--- config.mk ---
export PLATFORM = ihp-sg13g2
export DESIGN_NAME = plab3_mem_secure_mem_filter
export DESIGN_NICKNAME = d
export VERILOG_FILES = /design/src/rtl/plab3_mem_secure_mem_filter.sv
export SDC_FILE = /design/constraint.sdc
export NUM_CORES = 1
export LEC_CHECK = 0
export BUFFER_PORTS_ARGS = -buffer_cell sg13g2_buf_2
export CELL_PAD_IN_SITES_DETAIL_PLACEMENT = 1
export CELL_PAD_IN_SITES_GLOBAL_PLACEMENT = 1
export CORE_MARGIN = 24
export CORE_UTILIZATION = 40
export DETAILED_ROUTE_END_ITERATION = 10
export GPL_ROUTABILITY_DRIVEN = 0
export PLACE_DENSITY = 0.92
export SYNTH_ARGS = -nofsm -noshare
export SYNTH_HDL_FRONTEND = slang
export SYNTH_SLANG_ARGS = --single-unit
--- constraint.sdc ---
create_clock -name clk -period 2.07 [get_ports clk]
set_clock_uncertainty 0.2 [all_clocks]
set_input_delay 0.207 -clock clk [delete_from_list [all_inputs] [get_ports clk]]
set_output_delay 0.207 -clock clk [all_outputs]
set_load 0.005 [all_outputs]
--- src/rtl/plab3_mem_secure_mem_filter.sv ---
// Memory-side security filter between a blocking L1 cache and memory.
// It denies non-secure accesses to a protected window and checks the domain tag on each response.
module plab3_mem_secure_mem_filter #(
    parameter int unsigned    p_opaque_nbits = 8,
    parameter int unsigned    abw            = 32,
    parameter int unsigned    clw            = 128,
    parameter logic [abw-1:0] p_sec_base     = 32'h0000_8000,
    parameter logic [abw-1:0] p_sec_bound    = 32'h0000_FFFF,
    localparam int unsigned   LenNbits       = $clog2(clw / 8),
    localparam int unsigned   RqNbits        = 3 + p_opaque_nbits + abw + LenNbits + clw,
    localparam int unsigned   RsNbits        = 3 + p_opaque_nbits + 2 + LenNbits + clw
) (
    input  logic               clk,
    input  logic               reset,

    input  logic [RqNbits-1:0] memreq_msg,
    input  logic               memreq_val,
    output logic               memreq_rdy,
    input  logic               memreq_domain,

    output logic [RsNbits-1:0] memresp_msg,
    output logic               memresp_val,
    input  logic               memresp_rdy,
    output logic               memresp_domain,
    output logic               fail,

    output logic [RqNbits-1:0] mem_req_msg,
    output logic               mem_req_val,
    input  logic               mem_req_rdy,
    output logic               mem_req_domain,

    input  logic [RsNbits-1:0] mem_resp_msg,
    input  logic               mem_resp_val,
    output logic               mem_resp_rdy,
    input  logic               mem_resp_domain,

    output logic [7:0]         viol_count
);

    typedef enum logic [1:0] {
        StIdle,
        StFwd,
        StWait,
        StResp
    } state_e;

    // Request field positions (MSB first: type, opaque, addr, len, data)
    localparam int unsigned ReqAddrLsb = clw + LenNbits;
    localparam int unsigned ReqOpqLsb  = ReqAddrLsb + abw;

    state_e               r_state;
    state_e               w_state_next;
    logic                 r_out_of_reset;

    logic [RqNbits-1:0]   r_req_msg;
    logic [RqNbits-1:0]   w_req_msg_next;
    logic                 r_req_domain;
    logic                 w_req_domain_next;

    logic [RsNbits-1:0]   r_resp_msg;
    logic [RsNbits-1:0]   w_resp_msg_next;
    logic                 r_resp_domain;
    logic                 w_resp_domain_next;
    logic                 r_fail;
    logic                 w_fail_next;

    logic [7:0]           r_viol_count;
    logic [7:0]           w_viol_count_next;

    logic [2:0]                w_req_type;
    logic [p_opaque_nbits-1:0] w_req_opaque;
    logic [abw-1:0]            w_req_addr;
    logic                      w_in_window;
    logic                      w_deny;
    logic                      w_req_fire;
    logic                      w_fwd_fire;
    logic                      w_mem_resp_fire;
    logic                      w_resp_fire;
    logic                      w_domain_mismatch;
    logic [RsNbits-1:0]        w_deny_resp;
    logic [RsNbits-1:0]        w_mem_resp_filt;

    assign w_req_type   = memreq_msg[RqNbits-1 -: 3];
    assign w_req_opaque = memreq_msg[ReqOpqLsb +: p_opaque_nbits];
    assign w_req_addr   = memreq_msg[ReqAddrLsb +: abw];

    assign w_in_window = (w_req_addr >= p_sec_base) && (w_req_addr <= p_sec_bound);
    assign w_deny      = !memreq_domain && w_in_window;

    assign w_req_fire      = memreq_rdy && memreq_val;
    assign w_fwd_fire      = mem_req_val && mem_req_rdy;
    assign w_mem_resp_fire = mem_resp_rdy && mem_resp_val;
    assign w_resp_fire     = memresp_val && memresp_rdy;

    // Denial response: request type and opaque kept, test/len/data all zero
    assign w_deny_resp = {w_req_type, w_req_opaque, 2'b00, {LenNbits{1'b0}}, {clw{1'b0}}};

    // A response tagged with the wrong domain keeps its header but loses its data
    assign w_domain_mismatch = (mem_resp_domain != r_req_domain);
    assign w_mem_resp_filt   = w_domain_mismatch ? {mem_resp_msg[RsNbits-1:clw], {clw{1'b0}}}
                                                 : mem_resp_msg;

    always_comb begin
        w_state_next       = r_state;
        w_req_msg_next     = r_req_msg;
        w_req_domain_next  = r_req_domain;
        w_resp_msg_next    = r_resp_msg;
        w_resp_domain_next = r_resp_domain;
        w_fail_next        = r_fail;
        w_viol_count_next  = r_viol_count;

        case (r_state)
            StIdle: begin
                if (w_req_fire) begin
                    w_req_msg_next    = memreq_msg;
                    w_req_domain_next = memreq_domain;
                    if (w_deny) begin
                        w_resp_msg_next    = w_deny_resp;
                        w_resp_domain_next = memreq_domain;
                        w_fail_next        = 1'b1;
                        if (r_viol_count != 8'hFF) begin
                            w_viol_count_next = r_viol_count + 8'd1;
                        end
                        w_state_next = StResp;
                    end else begin
                        w_state_next = StFwd;
                    end
                end
            end
            StFwd: begin
                if (w_fwd_fire) begin
                    w_state_next = StWait;
                end
            end
            StWait: begin
                if (w_mem_resp_fire) begin
                    w_resp_msg_next    = w_mem_resp_filt;
                    w_resp_domain_next = r_req_domain;
                    w_fail_next        = w_domain_mismatch;
                    w_state_next       = StResp;
                end
            end
            StResp: begin
                if (w_resp_fire) begin
                    w_state_next = StIdle;
                end
            end
            default: w_state_next = StIdle;
        endcase
    end

    always_ff @(posedge clk or negedge reset) begin
        if (!reset) begin
            r_state        <= StIdle;
            r_out_of_reset <= 1'b0;
            r_req_msg      <= '0;
            r_req_domain   <= 1'b0;
            r_resp_msg     <= '0;
            r_resp_domain  <= 1'b0;
            r_fail         <= 1'b0;
            r_viol_count   <= 8'd0;
        end else begin
            r_state        <= w_state_next;
            r_out_of_reset <= 1'b1;
            r_req_msg      <= w_req_msg_next;
            r_req_domain   <= w_req_domain_next;
            r_resp_msg     <= w_resp_msg_next;
            r_resp_domain  <= w_resp_domain_next;
            r_fail         <= w_fail_next;
            r_viol_count   <= w_viol_count_next;
        end
    end

    // Handshake outputs decode registered state only; memreq_rdy also waits one edge past reset
    assign memreq_rdy   = (r_state == StIdle) && r_out_of_reset;
    assign mem_req_val  = (r_state == StFwd);
    assign mem_resp_rdy = (r_state == StWait);
    assign memresp_val  = (r_state == StResp);

    assign mem_req_msg    = r_req_msg;
    assign mem_req_domain = r_req_domain;
    assign memresp_msg    = r_resp_msg;
    assign memresp_domain = r_resp_domain;
    assign fail           = r_fail;
    assign viol_count     = r_viol_count;

endmodule
After elaboration in Yosys (flattened, before gate mapping)
Index checks and enable logic that the tools add are counted.
{ "word_totals": {"latchBits": 0, "register_bits": 334, "memories": 0, "romBits": 0, "ramBits": 0, "input_bits": 328} }
{ "classes": {"add_sub_neg": 1, "n_eq_ne": 10, "n_reduce_logical": 14, "div": 0, "mux": 19, "bitwise": 0, "multipliers": 0, "order_cmp": 2, "shift": 0} }
{ "ops": {"columns": ["operator", "count"], "rows": [
  ["145-bit two-way mux", 3],
  ["145-bit one-hot mux with 2 select lines", 1],
  ["128-bit two-way mux", 1],
  ["32-bit by 16-bit greater-or-equal comparator with 1-bit output, second input constant", 1],
  ["32-bit by 16-bit <= comparator with 1-bit output, second input constant", 1],
  ["4-bit AND reduction", 3],
  ["2-bit two-way mux", 5],
  ["8-bit by 1-bit adder with 8-bit output, second input constant", 1],
  ["8-bit != test, second input constant", 1],
  ["2-bit one-hot mux with 4 select lines", 1],
  ["1-bit logical AND", 7],
  ["1-bit two-way mux", 6],
  ["2-bit by 1-bit != test with 1-bit output, second input constant", 3],
  ["2-bit equality test, second input constant", 2],
  ["2-bit != test, second input constant", 2],
  ["1-bit one-hot mux with 2 select lines", 2],
  ["2-bit by 1-bit equality test with 1-bit output, second input constant", 1],
  ["2-bit zero test", 1],
  ["2-bit AND reduction", 1],
  ["2-bit nonzero test", 1],
  ["1-bit zero test", 1],
  ["1-bit != test", 1]
]} }

Depth between registers and ports, before layout
Gate-level depths: netlist of the first run.
{ "depth": {"depth_word": 6, "mapped_depth": 10} }

Worst setup path after synthesis of the first run
OpenSTA, ideal clock, no wires.
{ "synth_timing": {"kind": "input -> register", "startpoint": "input memreq_msg[161]", "endpoint": "register r_resp_msg[100] (netlist: memresp_msg[100])", "path_slack_ns": 0.551, "arrival_ns": 1.201, "path_buffers": 4, "setup_ns": 0.118, "required_ns": 1.752, "path_stages": 9, "path_cell_list": "or4_1 > nor4_2 > nand3_1 > buf_4 > and2_1 > buf_8 > buf_16 > buf_16 > mux2_1"} }
{ "synth_via": {"elab_chain_len": 5} }
{ "synth_rtl": {"columns": ["element", "line_no", "rtl"], "rows": [
  ["from (decl)", "16", "input logic [RqNbits-1:0] memreq_msg,"],
  ["32-bit by 16-bit greater-or-equal comparator with 1-bit output or 32-bit by 16-bit <= comparator with 1-bit output (tied branches)", "87", "assign w_in_window = (w_req_addr >= p_sec_base) && (w_req_addr <= p_sec_bound);"],
  ["1-bit logical AND *", "87", null],
  ["1-bit logical AND *", "88", "assign w_deny = !memreq_domain && w_in_window;"],
  ["2-bit != test (no source line) *", null, null],
  ["4-bit AND reduction (no source line) *", null, null],
  ["to (signal assigned)", "167", "r_resp_msg <= w_resp_msg_next;"],
  ["to (decl)", "60", "logic [RsNbits-1:0] r_resp_msg;"]
]} }
Mark *: on every way between the ends. The rest lies on a longest branch, timed or not.
A chain may end at the register's enable or synchronous reset.

Worst setup path in the final report of the first run
{ "layout_timing": {"startpoint": "input memreq_msg[160]", "endpoint": "register r_resp_msg[94] (netlist: memresp_msg[94])"} }
The elaborated chain is that of the path after synthesis.

==> results.yml, run 1 <==
status:
  outcome: "finished clean"
die:
  num_io_pins: 663
  die_area_mm2: 0.08903
  chipWidth_um: 298.4
  n_tap_cell: 0
  floorplan.rows: 65
  starting_density_pct: 40.81
  die_h_um: 298.4
  core_mm2: 0.06144
cts:
  clk_pin_slew_ps: 30
  cts-buffers-inserted: 51
  htreeDepth: 3
  cts.sink_count: 334
  cts.path.max_buffers: 3
  worst_skew_pair.late_latency_ps: 310
  tritoncts: "done"
  clock-root-buffer: "sg13g2_buf_8"
final_layout:
  layout-drive-gt1-share_pct: 36.53
  layout.filler_cells: 3456
  insertedDiodeCount: 0
  final_nets: 2390
  area_growth_syn_to_layout_pct: 56.66
synth:
  synth_compound_gate_area_share_pct: 0.4412
  yosys.area_share.simple_pct: 6.107
  instance_count_of_the_mapped_netlist: 915
  yosysUniqueCellTypes: 29
  synth_seq_cells: 334
  synth-xor-area-share_pct: 0.3473
  synth_area_mm2: 0.02508
  synthesis.yosys.warnings: 1
  syn-mean-instance-area_um2: 27.41
  postSynthNetCount: 1243
  synth.area.mux_share_pct: 24.02
  yosysSeqAreaShare_pct: 65.25
  synth_comb_area_leader: "multiplexers"
route:
  vias: 13416
  final_antenna_net_count: 0
  drt-initial-drc-count: 1169
  vias_per_cell: 6.491
  drt_wl_total_um: 108500
  routedWlPerCell_um: 52.51
  drt_drc_violations_left: 0
  drt_pre_antenna_iters: 5
critical_path:
  rrSetupSlack_ps: 190
  crit_path_cell_trace: "dlygate4sd3_1 > buf_2 > or4_1 > nor4_2 > nand3_1 > and2_1 > buf_2 > buf_1 > buf_1 > mux2_1"
  worst-path-max-fanout: 8
  worst-r2r-cell-count: 8
  max_stage_delay_ps: 370
  r2r_end: "memresp_msg[94]$_DFFE_PN0P_"
  cp.arrival_ps: 1960
  cpMaxStageDelayCell: "sg13g2_dlygate4sd3_1"
  critPathCaptureType: "flip-flop"
  critPathLaunchType: "input pin"
  worst-endpoint-required_ps: 2060
  critical_path.reg2reg.startpoint: "r_state[1]$_DFFE_PN0P_"
  critical_path_class: "in2reg"
sta:
  report.final.slew_viol_count: 0
  fmaxAchievable_mhz: 507.5
  final_period_minus_worst_setup_slack_ps: 1970
  tightest_pin_transition_ps: 312.3
  rsz0062_at_grt: "no"
  fanout_violations: 0
  relSlewSlack_pct: 87.54
  setup_viol: 0
  finalSetupTns_ps: 0
  final_min_period_over_clock_period_pct: 95.18
  final_hold_viol_count: 0
global_routing:
  global_route.usage.metal2_pct: 39.24
  grt_start_max_net_pins: 9
  grt_pass1_wl_um: 146600
  use_metal4_pct: 1.357
  grt_antenna_before_repair: 0
  groute.layer.metal3.usage_pct: 22.74
  gr-total-overflow: 0
  busiest_layer: "Metal2"
  grt_pass1_vias: 13975
  gr-usage-all-layers_pct: 15.40
pwr:
  ir_worst_vdd_uv: 6777
  power_density_mw_per_mm2: 716.9
  design_power_total_mw: 28.17
  power_leakage_nw: 1568
run:
  max-cap-violations: 0
min_path:
  min-delay-path-class: "reg2reg"
  hold_path_end: "memresp_msg[128]$_DFFE_PN0P_"
  holdPathStages: 2
  worst_hold_startpoint: "memresp_msg[128]$_DFFE_PN0P_"
place:
  numPortBuffers: 662
  hpwl_reported_at_the_end_of_detailed_placement_um: 65570
how the worst max path moves through the flow:
stage | from | endpoint | cells after the start
finish | memreq_msg[160] | memresp_msg[94]$_DFFE_PN0P_ | 10
global route | memreq_msg[160] | memresp_msg[76]$_DFFE_PN0P_ | 10
CTS | memreq_msg[163] | memresp_msg[118]$_DFFE_PN0P_ | 9
detailed placement | memreq_msg[163] | memresp_msg[104]$_DFFE_PN0P_ | 8
global placement | memreq_msg[161] | memresp_msg[52]$_DFFE_PN0P_ | 9
floorplan | memreq_msg[161] | memresp_msg[100]$_DFFE_PN0P_ | 9
cell usage after synthesis:
master / count / share of area [%]
sg13g2_dfrbpq_1: 334 / 65
sg13g2_buf_16: 10 / 1.8
sg13g2_nand2b_1: 4 / 0.14
sg13g2_xnor2_1: 4 / 0.23
sg13g2_inv_1: 9 / 0.20
sg13g2_a221oi_1: 1 / 0.058
sg13g2_o21ai_1: 7 / 0.25
sg13g2_buf_2: 20 / 0.72
sg13g2_a21o_1: 1 / 0.051
sg13g2_nor3_1: 2 / 0.072
sg13g2_nor4_1: 1 / 0.043
sg13g2_and4_1: 3 / 0.17
sg13g2_nand2_1: 5 / 0.14
sg13g2_nor4_2: 1 / 0.087
sg13g2_a21oi_1: 1 / 0.036
sg13g2_xor2_1: 2 / 0.12
sg13g2_buf_1: 18 / 0.52
sg13g2_nor2_2: 1 / 0.043
sg13g2_and2_1: 133 / 4.8
sg13g2_or4_1: 2 / 0.12
sg13g2_nor2_1: 2 / 0.058
sg13g2_nand3_1: 8 / 0.29
sg13g2_mux2_1: 332 / 24
sg13g2_a22oi_1: 1 / 0.043
sg13g2_buf_4: 8 / 0.46
sg13g2_buf_8: 1 / 0.094
sg13g2_nor2b_1: 1 / 0.036
sg13g2_nand4_1: 2 / 0.087
sg13g2_tiehi: 1 / 0.029
state kept, by name, summed over array words and instances, names as in the netlist:
register / count
fail: 1
mem_req_domain: 1
mem_req_msg: 175
memresp_domain: 1
memresp_msg: 145
r_out_of_reset: 1
r_state: 2
viol_count: 8
what timing repair did:
action,CTS,global route
hold endpoints to repair,323,0
resized for setup,0,4
hold buffers,329,0
setup buffers,0,1
setup endpoints to repair,0,36
layout by cell type (no fill, tap or decap), types with 3 or more instances in the layout:
master,instances
sg13g2_and2_1,133
sg13g2_and4_1,3
sg13g2_buf_1,128
sg13g2_buf_16,48
sg13g2_buf_2,684
sg13g2_buf_4,4
sg13g2_buf_8,15
sg13g2_dfrbpq_1,334
sg13g2_dlygate4sd3_1,329
sg13g2_inv_1,9
sg13g2_mux2_1,332
sg13g2_nand2_1,5
sg13g2_nand2b_1,4
sg13g2_nand3_1,8
sg13g2_o21ai_1,7
sg13g2_xnor2_1,4
metal layers:
metal / up-vias / part of all wire [%] / wire (um)
Metal5: - / 0.25 / 276
Metal1: 5729 / - / -
Metal2: 7096 / 53 / 57610
Metal4: 19 / 4.9 / 5367
Metal3: 572 / 42 / 45280
layout make-up:
cell class                 instances  area (um^2)  share of cell area (%)
clock inverter                     1        7.258                 0.01847
sequential                       334        16360                   41.65
multi-input combinational        514         7764                   19.76
tie                                1        7.258                 0.01847
inverter                           9        48.99                  0.1247
clock buffer                      57         2390                   6.083
timing repair buffer            1151        12710                   32.34
kinds of logic after synthesis:
group,Yosys count
and+or+nand+nor,165
buffers and inverters,66
DFF,334
muxes,332
other,1
xor gates and xnor gates,6
AOI/OAI and AO/OA,11
power by group:
part	total, mW	internal [mW]	switching [mW]
sequential	14.6	13.0	1.61
combinational	7.79	4.27	3.51
clock	5.79	3.68	2.11
total	28.2	20.9	7.24
through the flow:
stage          utilization [%]  setup WS [ps]  hold slack (ps)  area (um^2)  instances
3_5_place_dp             51.25          122.8            85.44        31490       1679
3_3_place_gp             51.25          196.0            75.47        31490       1679
5_1_grt                  63.94          15.17            104.6        39290       2067
6_report                 63.94          99.73            111.1        39290       2067
4_1_cts                  63.90          78.75            96.28        39260       2066
2_1_floorplan                -          551.4            74.56        25080        915
worst max-delay path: cells and delay by family:
kind | cells | cell delay (ps)
buffers and inverters | 5 | 850
multiplexers | 1 | 170
AND/OR/NAND/NOR | 4 | 720
Power figures use the tool's default switching activity.
==> inputs of run 2 (changes only) <==
==> constraint.sdc (replaced) <==
create_clock -name clk -period 2.07 [get_ports clk]
set_clock_uncertainty 0.2 [all_clocks]
set_input_delay 0.414 -clock clk [delete_from_list [all_inputs] [get_ports clk]]
set_output_delay 0.414 -clock clk [all_outputs]
set_load 0.005 [all_outputs]
==> run 2 against run 1 <==
Sequential power about the same. Utilization down 8.4 points. Non-clock buffer count down 325. Sequential share of layout area up 6.3 points. Design area down 13%. Wire length down 25%. Combinational power down 12%. Maximum frequency up 7.4%. First-iteration DRC count down 47%. Clock power down 3%. Critical path type is now reg2reg. Critical endpoint is now mem_req_msg[67]$_DFFE_PN0P_. Largest cell class unchanged.
==> results.yml, run 2 (synthesis results as in run 1) <==
status:
  outcome: "finished clean"
critical_path:
  cpMaxStageDelayCell: "sg13g2_and2_1"
  cp.arrival_ps: 1830
  critical_path.reg2reg.startpoint: "r_state[1]$_DFFE_PN0P_"
  crit_path_cell_trace: "nor2_2 > and2_1 > and2_1 > buf_8 > buf_1 > mux2_1"
  worst-endpoint-required_ps: 2060
  rrSetupSlack_ps: 230
  critical_path_class: "reg2reg"
  critPathLaunchType: "flip-flop"
  worst-path-max-fanout: 8
  r2r_end: "mem_req_msg[67]$_DFFE_PN0P_"
  max_stage_delay_ps: 370
  critPathCaptureType: "flip-flop"
  worst-r2r-cell-count: 6
  cp_common_cell: "sg13g2_and2_1"
final_layout:
  insertedDiodeCount: 0
  final_common_cell: "sg13g2_buf_2"
  total_area_of_multi_input_combinational_cells_mm2: 0.007753
  mostFrequentLayoutCells: "sg13g2_buf_2, sg13g2_dfrbpq_1, sg13g2_mux2_1"
  final_nets: 2065
  layout.filler_cells: 3650
  area_growth_syn_to_layout_pct: 35.97
  layout-drive-gt1-share_pct: 44.37
  instances_no_fill: 1742
  regArea_mm2: 0.01636
  layout.cell_area.non_filler_mm2: 0.03410
  fin_util_pct: 55.49
  largest_register_ffs: 175
die:
  starting_density_pct: 40.81
  die_h_um: 298.4
  floorplan.rows: 65
  n_tap_cell: 0
  num_io_pins: 663
  chipWidth_um: 298.4
  die_area_mm2: 0.08903
  core_mm2: 0.06144
pwr:
  power_leakage_nw: 1838
  ir_worst_vdd_uv: 8436
  power_density_mw_per_mm2: 784.2
  design_power_total_mw: 26.74
sta:
  rsz0062_at_grt: "no"
  relSlewSlack_pct: 83.90
  final.hold.worst_slack_ps: 80.57
  setup_viol: 0
  fanout_violations: 0
  final_hold_viol_count: 0
  final_period_minus_worst_setup_slack_ps: 1835
  final_min_period_over_clock_period_pct: 88.66
  worst_slack_ps: 234.8
  tightest_pin_transition_ps: 403.8
  report.final.slew_viol_count: 0
  finalSetupTns_ps: 0
  fmaxAchievable_mhz: 544.9
cts:
  worst_skew_pair.late_latency_ps: 320
  cts_resized: 0
  cts.path.max_buffers: 3
  cts_hold_buffers: 0
  htreeDepth: 3
  clk_pin_slew_ps: 30
  tritoncts: "done"
  clock-root-buffer: "sg13g2_buf_8"
  postCtsSetupRepairBufs: 0
  cts.sink_count: 334
  cts-buffers-inserted: 51
global_routing:
  grt_pass1_wl_um: 111800
  grt_start_max_net_pins: 9
  grt_pass1_vias: 11736
  gr-total-overflow: 0
  grt_antenna_before_repair: 0
  gr-usage-all-layers_pct: 11.54
route:
  vias: 10638
  drt_pre_antenna_iters: 5
  metal4_wire_length_um: 1527
  routedWlPerCell_um: 47.01
  drt-initial-drc-count: 618
  drt_wl_total_um: 81890
  metal3_length_um: 37840
  wl_metal2_um: 42360
  final_antenna_net_count: 0
  drt_drc_violations_left: 0
  vias_per_cell: 6.107
place:
  place_inst: 1684
  hpwl_reported_at_the_end_of_detailed_placement_um: 66240
  worst_slack_after_detailed_placement_ps: 27.48
  place_area_mm2: 0.03170
  numPortBuffers: 662
min_path:
  min-delay-path-class: "in2reg"
  worst_hold_startpoint: "mem_resp_msg[132]"
  hold_path_end: "memresp_msg[132]$_DFFE_PN0P_"
  holdPathStages: 3
run:
  max-cap-violations: 0
run 2: changes by cell type in the layout (fill, tap and decap cells not counted):
cell and delta:
sg13g2_dlygate4sd3_1 -329, sg13g2_buf_1 -15, sg13g2_buf_2 +7, sg13g2_buf_4 +7, sg13g2_buf_8 +4, sg13g2_buf_16 +1
sg13g2_nor4_1 +1, sg13g2_nor4_2 -1
run 2: power breakdown:
part / switching [mW] / internal [mW] / total (mW)
registers: 1.28 / 13.0 / 14.3
clock network: 1.94 / 3.67 / 5.61
logic: 2.92 / 3.95 / 6.87
run 2: area by class of cell:
| cell class | count | share of cell area, % |
|---|---|---|
| multi-input combinational | 514 | 22.74 |
| tie | 1 | 0.02128 |
| inverter | 9 | 0.1437 |
| timing repair buffer | 826 | 22.08 |
| clock buffer | 57 | 7.008 |
| sequential | 334 | 47.99 |
| clock inverter | 1 | 0.02128 |
run 2: how the worst max path moves through the flow:
stage                           startpoint                           end  slack (ps)  cells past startpoint
global route        r_state[1]$_DFFE_PN0P_   mem_req_msg[89]$_DFFE_PN0P_         140                      6
global placement           memreq_msg[163]  memresp_msg[117]$_DFFE_PN0P_          80                      9
CTS                 r_state[1]$_DFFE_PN0P_   mem_req_msg[89]$_DFFE_PN0P_         230                      6
finish              r_state[1]$_DFFE_PN0P_   mem_req_msg[67]$_DFFE_PN0P_         230                      6
detailed placement         memreq_msg[163]  memresp_msg[117]$_DFFE_PN0P_          30                      9
floorplan                  memreq_msg[161]  memresp_msg[100]$_DFFE_PN0P_         340                      9
run 2: worst max-delay path: cells and delay by family, from the launching register on:
family        cells  cell delay, ps
simple gates      3             630
buf+inv           2             400
flops             1             260
mux               1             230
run 2: layer usage:
layer   part of all wire [%]  GRT usage [%]  vias to the layer above
Metal1                     -              -                     5092
Metal5                  0.20        0.08467                        -
Metal3                    46          19.00                      189
Metal2                    52          27.63                     5351
Metal4                   1.9         0.2734                        6
==> inputs of run 3 (changes only) <==
Settings changed: CELL_PAD_IN_SITES_DETAIL_PLACEMENT 1 to unset, CELL_PAD_IN_SITES_GLOBAL_PLACEMENT 1 to unset, CORE_UTILIZATION 40 to 52, MAX_ROUTING_LAYER set to Metal4, PLACE_DENSITY 0.92 to 0.95.
Clock period 2.07 ns to 2.12 ns, I/O delays scaled along.
==> run 3 against run 2 <==
Critical path depth up 2. Largest power group unchanged. Sequential power down 3%. Flip-flop and latch count unchanged. Utilization up 16 points. Clock power down 3%. Sequential share of layout area up 0.27 points.
==> results.yml, run 3 (synthesis results as in run 1) <==
status:
  outcome: "finished clean"
sta:
  tightest_pin_transition_ps: 268.1
  fmaxAchievable_mhz: 556.3
  rsz0062_at_grt: "no"
  final_period_minus_worst_setup_slack_ps: 1798
  final.hold.worst_slack_ps: 94.57
  report.final.slew_viol_count: 0
  relSlewSlack_pct: 89.31
  fanout_violations: 0
  final_min_period_over_clock_period_pct: 84.80
  worst_slack_ps: 322.3
  final_hold_viol_count: 0
  finalSetupTns_ps: 0
  setup_viol: 0
final_layout:
  final_nets: 2062
  layout-drive-gt1-share_pct: 43.13
  area_growth_syn_to_layout_pct: 35.20
  mostFrequentLayoutCells: "sg13g2_buf_2, sg13g2_dfrbpq_1, sg13g2_mux2_1"
  largest_register_ffs: 175
  final_common_cell: "sg13g2_buf_2"
  insertedDiodeCount: 0
cts:
  cts.path.max_buffers: 3
  htreeDepth: 3
  cts-buffers-inserted: 51
  tritoncts: "done"
  cts_resized: 0
  clk_pin_slew_ps: 30
  cts.sink_count: 334
  cts_hold_buffers: 0
  postCtsSetupRepairBufs: 0
  clock-root-buffer: "sg13g2_buf_8"
  worst_skew_pair.late_latency_ps: 310
critical_path:
  max_stage_delay_ps: 280
  worst-endpoint-required_ps: 2110
  critPathCaptureType: "flip-flop"
  cp_common_cell: "sg13g2_buf_1"
  critPathLaunchType: "flip-flop"
  crit_path_cell_trace: "nand2b_1 > buf_1 > nor2_1 > buf_8 > buf_1 > buf_1 > and2_1 > mux2_1"
  cpMaxStageDelayCell: "sg13g2_dfrbpq_1"
  cp.arrival_ps: 1790
  rrSetupSlack_ps: 320
  worst_path_dominant_cell_family: "buffers and inverters"
  critical_path_class: "reg2reg"
  critPathBufInv: 4
  worst-path-max-fanout: 8
route:
  metal3_length_um: 35880
  wl_metal2_um: 40290
  drt_pre_antenna_iters: 5
  drt-initial-drc-count: 844
  vias: 10953
  drt_wl_total_um: 79100
  vias_per_cell: 6.298
  final_antenna_net_count: 0
  metal4_wire_length_um: 2922
  routedWlPerCell_um: 45.48
  drt_drc_violations_left: 0
pwr:
  power_leakage_nw: 1185
  ir_worst_vdd_uv: 7983
  power_density_mw_per_mm2: 767.9
  design_power_total_mw: 26.03
global_routing:
  grt_pass1_wl_um: 109600
  grt_pass1_vias: 11504
  grt_start_max_net_pins: 9
  grt_antenna_before_repair: 0
  gr-usage-all-layers_pct: 19.22
  gr-total-overflow: 0
die:
  n_tap_cell: 0
  floorplan.rows: 57
  starting_density_pct: 53.06
  chipWidth_um: 267.6
  die_h_um: 267.6
  die_area_mm2: 0.07161
  core_mm2: 0.04726
  num_io_pins: 663
place:
  numPortBuffers: 662
  worst_slack_after_detailed_placement_ps: 25.18
  hpwl_reported_at_the_end_of_detailed_placement_um: 61550
run:
  max-cap-violations: 0
min_path:
  min-delay-path-class: "in2reg"
-- run 3: cell count changes in the layout (fill, tap and decap cells not counted) --
cell	delta
sg13g2_buf_16	-1
sg13g2_buf_2	-13
sg13g2_buf_1	+20
sg13g2_buf_4	-4
sg13g2_buf_8	-5
-- run 3: worst min-delay path, stage by stage --
cell	delay [ps]
sg13g2_buf_2	60
sg13g2_inv_1	30
sg13g2_o21ai_1	60
-- run 3: metrics by stage --
step / area, um^2 / instances / utilization (%)
2_1_floorplan: 25080 / 915 / -
3_3_place_gp: 31510 / 1681 / 66.66
3_5_place_dp: 31510 / 1681 / 66.66
4_1_cts: 33900 / 1739 / 71.73
5_1_grt: 33900 / 1739 / 71.73
6_report: 33900 / 1739 / 71.73
-- run 3: per-layer routing --
metal	track usage, %	part of all wire (%)	vias up
Metal1	-	-	5083
Metal2	34.29	51	5454
Metal3	22.19	45	416
Metal4	0.3874	3.7	0
Metal5	-	0	-
-- run 3: cell type report --
type | instances | area (um^2)
Fill cell | 1716 | 13360
Sequential cell | 334 | 16360
Tie cell | 1 | 7.258
Timing Repair Buffer | 823 | 7336
Multi-Input combinational cell | 514 | 7753
Clock buffer | 57 | 2390
Clock inverter | 1 | 7.258
Inverter | 9 | 48.99
-- run 3: worst paths after layout --
| path | from | end | depth (start not counted) |
|---|---|---|---|
| max | r_state[1]$_DFFE_PN0P_ | memresp_msg[62]$_DFFE_PN0P_ | 8 |
| min | mem_resp_msg[129] | memresp_msg[129]$_DFFE_PN0P_ | 3 |
| max reg2reg | r_state[1]$_DFFE_PN0P_ | memresp_msg[62]$_DFFE_PN0P_ | 8 |
| min reg2reg | memresp_msg[128]$_DFFE_PN0P_ | memresp_msg[128]$_DFFE_PN0P_ | 2 |
| max in group asynchronous | reset | mem_req_msg[141]$_DFFE_PN0P_ | 4 |
| min in group asynchronous | reset | memresp_msg[34]$_DFFE_PN0P_ | 2 |
-- run 3: report_power, final --
group | switching, mW | internal [mW]
Clock | 1.87 | 3.58
Sequential | 1.26 | 12.7
Combinational | 2.84 | 3.81
Total | 5.97 | 20.1
